### src/rtl/fw_gfx_pkg.sv
// -----------------------------------------------------------------------------
// fw_gfx_pkg
// Shared graphics definitions for the Fireboy/Watergirl sprite pipeline:
// screen geometry, coordinate and palette-index types, the default transparent
// palette index, the walk-animation state encoding, and a width helper for
// parameter-derived bus widths.
// -----------------------------------------------------------------------------
package fw_gfx_pkg;

    localparam int unsigned SCREEN_W = 640;
    localparam int unsigned SCREEN_H = 480;

    typedef logic [9:0] coord_t;
    typedef logic [3:0] pal_idx_t;

    localparam pal_idx_t TRANSP_IDX_DEFAULT = 4'd0;

    typedef enum logic {
        IDLE = 1'b0,
        WALK = 1'b1
    } anim_state_t;

    // Bits needed to hold 0..n-1, never less than one so a single-value
    // counter still has a legal width.
    function automatic int unsigned width_of(input int unsigned n);
        return (n > 32'd1) ? $clog2(n) : 32'd1;
    endfunction

endpackage

### src/rtl/sprite_anim_ctr.sv
// -----------------------------------------------------------------------------
// sprite_anim_ctr
// Walk-animation frame counter shared by the character sprites. Everything
// advances only on frame ticks, so the frame number is stable for a whole
// video frame.
//
// Ports:
//   clk_i        pixel clock
//   reset_i      synchronous active-high reset
//   tick_i       one-cycle pulse per video frame
//   moving_i     character is walking this frame
//   anim_frame_o current animation frame (0 .. NUM_FRAMES-1)
// -----------------------------------------------------------------------------
module sprite_anim_ctr
    import fw_gfx_pkg::*;
#(
    parameter int unsigned NUM_FRAMES = 4,
    parameter int unsigned ANIM_DIV   = 6,
    localparam int unsigned FRAME_W   = width_of(NUM_FRAMES)
) (
    input  logic               clk_i,
    input  logic               reset_i,
    input  logic               tick_i,
    input  logic               moving_i,
    output logic [FRAME_W-1:0] anim_frame_o
);

    localparam int unsigned DIV_W = width_of(ANIM_DIV);
    localparam logic [DIV_W-1:0]   DIV_LAST   = DIV_W'(ANIM_DIV - 1);
    localparam logic [FRAME_W-1:0] FRAME_LAST = FRAME_W'(NUM_FRAMES - 1);

    anim_state_t        state_q, state_d;
    logic [DIV_W-1:0]   div_q,   div_d;
    logic [FRAME_W-1:0] frame_q, frame_d;

    // State, divider and frame registers.
    always_ff @(posedge clk_i) begin
        if (reset_i) begin
            state_q <= IDLE;
            div_q   <= {DIV_W{1'b0}};
            frame_q <= {FRAME_W{1'b0}};
        end else begin
            state_q <= state_d;
            div_q   <= div_d;
            frame_q <= frame_d;
        end
    end

    // Next-state logic; only a frame tick can change anything.
    always_comb begin
        state_d = state_q;
        div_d   = div_q;
        frame_d = frame_q;
        if (tick_i) begin
            case (state_q)
                IDLE: begin
                    div_d   = {DIV_W{1'b0}};
                    frame_d = {FRAME_W{1'b0}};
                    if (moving_i) begin
                        state_d = WALK;
                    end else begin
                        state_d = IDLE;
                    end
                end
                WALK: begin
                    if (moving_i) begin
                        state_d = WALK;
                        if (div_q == DIV_LAST) begin
                            div_d = {DIV_W{1'b0}};
                            if (frame_q == FRAME_LAST) begin
                                frame_d = {FRAME_W{1'b0}};
                            end else begin
                                frame_d = frame_q + FRAME_W'(1);
                            end
                        end else begin
                            div_d = div_q + DIV_W'(1);
                        end
                    end else begin
                        // Stopping snaps back to the standing frame at once.
                        state_d = IDLE;
                        div_d   = {DIV_W{1'b0}};
                        frame_d = {FRAME_W{1'b0}};
                    end
                end
                default: begin
                    state_d = IDLE;
                    div_d   = {DIV_W{1'b0}};
                    frame_d = {FRAME_W{1'b0}};
                end
            endcase
        end else begin
            state_d = state_q;
            div_d   = div_q;
            frame_d = frame_q;
        end
    end

    assign anim_frame_o = frame_q;

endmodule

### src/rtl/boy_sprite_fetch.sv
// -----------------------------------------------------------------------------
// boy_sprite_fetch
// Per-pixel Fireboy sprite fetch. Stage 0 tests whether the pixel lies inside
// the sprite box and forms the ROM address (frame, row, mirrored column);
// stage 1 registers the address; stage 2 registers the returned palette index
// and the opaque flag. Output is exactly two clocks behind DrawX/DrawY.
//
// Ports:
//   Clk, Reset          pixel clock, synchronous active-high reset
//   frame_tick          one pulse per frame; latches position/facing, steps animation
//   DrawX, DrawY        current pixel
//   blank               1 = active video
//   boy_x, boy_y        sprite top-left corner
//   moving, facing_left walking flag, horizontal mirror
//   rom_addr / rom_data sprite ROM address out, palette index back (same cycle
//                       as the registered address)
//   palette_index       index for the palette stage
//   sprite_on           opaque sprite pixel at this output cycle
//   anim_frame          current walk-animation frame
// -----------------------------------------------------------------------------
module boy_sprite_fetch
    import fw_gfx_pkg::*;
#(
    parameter int unsigned SPRITE_W   = 24,
    parameter int unsigned SPRITE_H   = 32,
    parameter int unsigned NUM_FRAMES = 4,
    parameter int unsigned ANIM_DIV   = 6,
    parameter pal_idx_t    TRANSP_IDX = TRANSP_IDX_DEFAULT,
    parameter int unsigned ADDR_W     = 12,
    localparam int unsigned FRAME_W   = width_of(NUM_FRAMES)
) (
    input  logic               Clk,
    input  logic               Reset,
    input  logic               frame_tick,
    input  logic [9:0]         DrawX,
    input  logic [9:0]         DrawY,
    input  logic               blank,
    input  logic [9:0]         boy_x,
    input  logic [9:0]         boy_y,
    input  logic               moving,
    input  logic               facing_left,
    output logic [ADDR_W-1:0]  rom_addr,
    input  logic [3:0]         rom_data,
    output logic [3:0]         palette_index,
    output logic               sprite_on,
    output logic [FRAME_W-1:0] anim_frame
);

    localparam logic [10:0]       SPR_W11     = 11'(SPRITE_W);
    localparam logic [10:0]       SPR_H11     = 11'(SPRITE_H);
    localparam logic [ADDR_W-1:0] SPR_W_A     = ADDR_W'(SPRITE_W);
    localparam logic [ADDR_W-1:0] FRAME_PIX_A = ADDR_W'(SPRITE_W * SPRITE_H);
    localparam logic [ADDR_W-1:0] COL_LAST_A  = ADDR_W'(SPRITE_W - 1);

    // Frame-latched copies of position and facing.
    coord_t sx_q, sy_q;
    logic   face_q;

    logic [FRAME_W-1:0] anim_frame_s;

    // Stage 0 combinational results.
    logic              hit0_s;
    logic [9:0]        dx_s, dy_s;
    logic [ADDR_W-1:0] col_s, row_s, addr0_s;

    // Pipeline registers.
    logic [ADDR_W-1:0] rom_addr_q;
    logic              hit1_q;
    pal_idx_t          pal_q;
    logic              sprite_on_q;

    sprite_anim_ctr #(
        .NUM_FRAMES (NUM_FRAMES),
        .ANIM_DIV   (ANIM_DIV)
    ) u_anim (
        .clk_i        (Clk),
        .reset_i      (Reset),
        .tick_i       (frame_tick),
        .moving_i     (moving),
        .anim_frame_o (anim_frame_s)
    );

    // Shadow position/facing, refreshed only at the frame boundary so a
    // mid-frame move never tears the sprite.
    always_ff @(posedge Clk) begin
        if (Reset) begin
            sx_q   <= 10'd0;
            sy_q   <= 10'd0;
            face_q <= 1'b0;
        end else if (frame_tick) begin
            sx_q   <= boy_x;
            sy_q   <= boy_y;
            face_q <= facing_left;
        end else begin
            sx_q   <= sx_q;
            sy_q   <= sy_q;
            face_q <= face_q;
        end
    end

    // Stage 0: box test and ROM address. The box test runs in 11 bits so a
    // sprite hanging past column 1023 does not wrap onto the left edge.
    always_comb begin
        hit0_s = blank
              && ({1'b0, DrawX} >= {1'b0, sx_q})
              && ({1'b0, DrawX} <  ({1'b0, sx_q} + SPR_W11))
              && ({1'b0, DrawY} >= {1'b0, sy_q})
              && ({1'b0, DrawY} <  ({1'b0, sy_q} + SPR_H11));
        dx_s  = DrawX - sx_q;
        dy_s  = DrawY - sy_q;
        row_s = ADDR_W'(dy_s);
        if (face_q) begin
            col_s = COL_LAST_A - ADDR_W'(dx_s);
        end else begin
            col_s = ADDR_W'(dx_s);
        end
        addr0_s = ADDR_W'(anim_frame_s) * FRAME_PIX_A + row_s * SPR_W_A + col_s;
    end

    // Stage 1: address register holds its last value on misses.
    always_ff @(posedge Clk) begin
        if (Reset) begin
            rom_addr_q <= {ADDR_W{1'b0}};
            hit1_q     <= 1'b0;
        end else begin
            hit1_q <= hit0_s;
            if (hit0_s) begin
                rom_addr_q <= addr0_s;
            end else begin
                rom_addr_q <= rom_addr_q;
            end
        end
    end

    // Stage 2: palette index and opaque flag from the ROM word.
    always_ff @(posedge Clk) begin
        if (Reset) begin
            pal_q       <= 4'd0;
            sprite_on_q <= 1'b0;
        end else begin
            pal_q       <= hit1_q ? rom_data : TRANSP_IDX;
            sprite_on_q <= hit1_q && (rom_data != TRANSP_IDX);
        end
    end

    assign rom_addr      = rom_addr_q;
    assign palette_index = pal_q;
    assign sprite_on     = sprite_on_q;
    assign anim_frame    = anim_frame_s;

endmodule

### config.mk
export PLATFORM = asap7
export DESIGN_NAME = boy_sprite_fetch
export DESIGN_NICKNAME = d
export VERILOG_FILES = /design/src/rtl/fw_gfx_pkg.sv /design/src/rtl/sprite_anim_ctr.sv /design/src/rtl/boy_sprite_fetch.sv
export SDC_FILE = /design/constraint.sdc
export NUM_CORES = 1
export LEC_CHECK = 0
export BUFFER_PORTS_ARGS = -buffer_cell BUFx2_ASAP7_75t_R
export CAP_MARGIN = 0
export CORE_MARGIN = 2.5
export CORE_UTILIZATION = 45
export CORNER = TC
export CTS_BUF_LIST = BUFx4_ASAP7_75t_R BUFx8_ASAP7_75t_R
export CTS_CLUSTER_DIAMETER = 25
export DETAILED_ROUTE_END_ITERATION = 10
export GPL_ROUTABILITY_DRIVEN = 0
export MAX_ROUTING_LAYER = M5
export PLACE_DENSITY = 0.75
export SYNTH_ARGS = -nofsm -noshare
export SYNTH_HDL_FRONTEND = slang
export SYNTH_HIERARCHICAL = 1
export SYNTH_MINIMUM_KEEP_SIZE = 0
export SYNTH_SLANG_ARGS = --single-unit
### constraint.sdc
# times in ps, capacitances in fF
create_clock -name Clk -period 777 [get_ports Clk]
set_input_delay 77.7 -clock Clk [delete_from_list [all_inputs] [get_ports Clk]]
set_output_delay 77.7 -clock Clk [all_outputs]
set_load 3 [all_outputs]
==> flow_summary.yaml <==
floorplanning:
  fp.dieArea_um2: 268
  die_h_um: 16.4
  io-pin-count: 69
  start_util: 0.465
  core.rowCount: 41
  coreArea_um2: 125
  die_x_um: 16.4
synth:
  synth_cell_types: 44
  syn_inst: 459
  synth_seq_area_share: 0.226
  syn_nets: 524
  synth-warning-count: 33
  synth.area.top_cells: "DFFHQNx1 23%, XNOR2x2 9.7%, OA211x2 8.0%"
  synth.avg_cell_area_um2: 0.126
  synth_top_area_share: 0.226
  ys_ff_latch: 45
  synth_area_um2: 58.0
  yosys.area.top_type: "DFFHQNx1"
placed_design:
  hpwl_um: 914
  dp_worst_setup_slack_ps: -10.1
  port-buffer-count: 68
power_and_ir_drop:
  power.total_mw: 0.319
  irDropWorstVdd_mv: 2.19
  power.leakage_nw: 51.3
  power_density_nw_per_um2: 4940
detailed_routing:
  wirelength_um: 1070
  first_pass_iters: 6
  wl_m4_um: 103
  via_count: 3925
  drt_iter0_markers: 92
  via_per_inst: 6.57
  wl_m3_um: 491
  drc_errors: 0
  wl_per_cell_um: 1.80
  drtAntennaViolNets: 0
  wl_m2_um: 397
timing:
  rsz0062_at_grt: "false"
  skew_ps: 3.66
  worst_pin_slew_ps: 185
  tns_ps: 0
  setup_ws_ps: 30.4
  drv_slew: 0
  min_period_over_period: 0.961
  clock.fmax_mhz: 1340
  min_period_ps: 747
  setup_viol: 0
  slew_headroom: 0.422
  finalHoldViolations: 0
critical_path:
  crit_path_top_delay_cell: "DFFHQNx1"
  r2r_end: "rom_addr[11]$_SDFFE_PP0P_"
  critPathTopFamily: "adder cells"
  cp_common_cell: "FAx1"
  slowest_delay_ps: 64
  rr_startpoint: "sy_q[0]$_SDFFE_PP0P_"
  r2r_slack_ps: 30
  worstPathArrival_ps: 795
  cp_num_cells: 22
  startpoint_type: "register"
  required_ps: 825
  cp-end-kind: "register"
  path_class: "register to register"
  reg2reg_depth: 22
  crit_chain: "OR2x2 -> MAJx2 -> MAJx2 -> FAx1 -> INVx1 -> FAx1 -> INVx1 -> FAx1 -> FAx1 -> INVx1 -> FAx1 -> FAx1 -> INVx1 -> FAx1 -> XNOR2x2 -> XNOR2x2 -> XNOR2x2 -> XNOR2x2 -> XNOR2x2 -> XNOR2x2 -> AND3x1 -> OA31x2"
  crit_fanout: 3
  cp_num_buf_inv: 4
status:
  outcome: "finished clean"
layout:
  layout-drive-gt1-share: 0.511
  layout_common_cells: "68 x BUFx2, 64 x INVx1, 45 x DFFHQNx1, 40 x NAND2x1, 40 x OA211x2"
  num_antenna_cells: 0
  final_util: 0.517
  final_common_cell: "BUFx2"
  fin_nets: 579
  area_growth_pct: 11.2
clocking:
  cts_hold_buffers: 0
  cts_root_buf: "BUFx4"
  cts_setup_buffers: 0
  clock_path_buffers: 2
  clock_latency_ps: 59
  cts_made_buffers: 5
  cts_resized: 0
  clock-sinks: 45
  clk_pin_slew_ps: 26
  h-tree-depth: 2
  cts_tree: "built"
hold_path:
  hold_depth: 2
  hp-start: "rom_data[1]"
  hold_class: "primary input to register"
  holdPathEnd: "palette_index[1]$_SDFF_PP0_"
global_route:
  grt.total_usage: 0.0641
  grt_overflow: 0
  grt_max_degree: 43
  grt_pass1_vias: 3781
  grt_pass1_wl_um: 1720
job:
  drv_cap: 0
[power breakdown]
| group | switching (mW) | internal, mW |
|---|---|---|
| Clock | 0.0227 | 0.0168 |
| Combinational | 0.0900 | 0.114 |
| Sequential | 0.00500 | 0.0709 |
| Total | 0.118 | 0.201 |
[stage by stage]
step                      cells  instance area (um2)  hold WS, ps
final                       597                 64.5         37.6
after global routing        597                 64.5         33.6
after CTS                   596                 64.5         34.4
after detailed placement    588                 63.7         66.4
after global placement      588                 63.7         66.9
after floorplan             459                 58.0         65.0
[cells in the mapped netlist, drive strengths merged]
library cell,number
AND2,24
AND3,7
AND4,3
AND5,2
AO21,18
AO211,2
AO22,1
AO221,9
AO222,1
AO31,1
AO32,2
AOI21,8
AOI211,4
AOI22,1
AOI221,2
BUF,24
DFFHQN,45
FA,15
INV,65
MAJ,19
NAND2,40
NOR2,10
OA21,7
OA211,40
OA222,2
OA31,1
OAI21,7
OR2,17
OR3,9
OR4,4
OR5,3
XNOR2,38
XOR2,28
[how the worst max path moves through the flow]
stage                    startpoint                         to  slack [ps]
2_1_floorplan              DrawY[0]  rom_addr[11]$_SDFFE_PP0P_          18
3_3_place_gp               DrawY[0]  rom_addr[11]$_SDFFE_PP0P_           5
3_5_place_dp               DrawY[0]  rom_addr[11]$_SDFFE_PP0P_         -10
4_1_cts        sy_q[0]$_SDFFE_PP0P_  rom_addr[11]$_SDFFE_PP0P_          21
5_1_grt        sy_q[0]$_SDFFE_PP0P_  rom_addr[11]$_SDFFE_PP0P_           7
6_report       sy_q[0]$_SDFFE_PP0P_  rom_addr[11]$_SDFFE_PP0P_          30
[area by class of cell]
class	instances	area, um2
Clock inverter	1	0.0875
Sequential cell	45	13.1
Inverter	65	2.87
Fill cell	670	60.4
Tap cell	82	2.39
Multi-Input combinational cell	325	40.1
Timing Repair Buffer	72	5.31
Clock buffer	7	0.714
[flip-flops by register name (all words and copies together), names as in the netlist]
register             count
u_anim/anim_frame_o      2
rom_addr                12
sy_q                    10
face_q                   1
u_anim/div_q             3
sprite_on                1
sx_q                    10
palette_index            4
hit1_q                   1
u_anim/state_q           1
[cells by family (layout without fill, tap and decap cells)]
group                      count (synthesis)  count (layout)  synth area share
and+or+nand+nor                          119             119             0.185
AOI/OAI and AO/OA                        106             106             0.226
buffers and inverters                     89             145            0.0839
xor gates and xnor gates                  66              66             0.183
DFF                                       45              45             0.226
adders and majority gates                 34              34            0.0962
[layer usage]
layer  global-route usage  share of wire  vias to the layer above
M3                 0.0949           0.46                      158
M5                 0.0245          0.075                        0
M1                      -              -                     1619
M2                 0.0971           0.37                     2094
M7                      -              0                        -
M6                      -              0                        0
M4                 0.0253          0.096                       54
(Power assumes the default switching activity.)
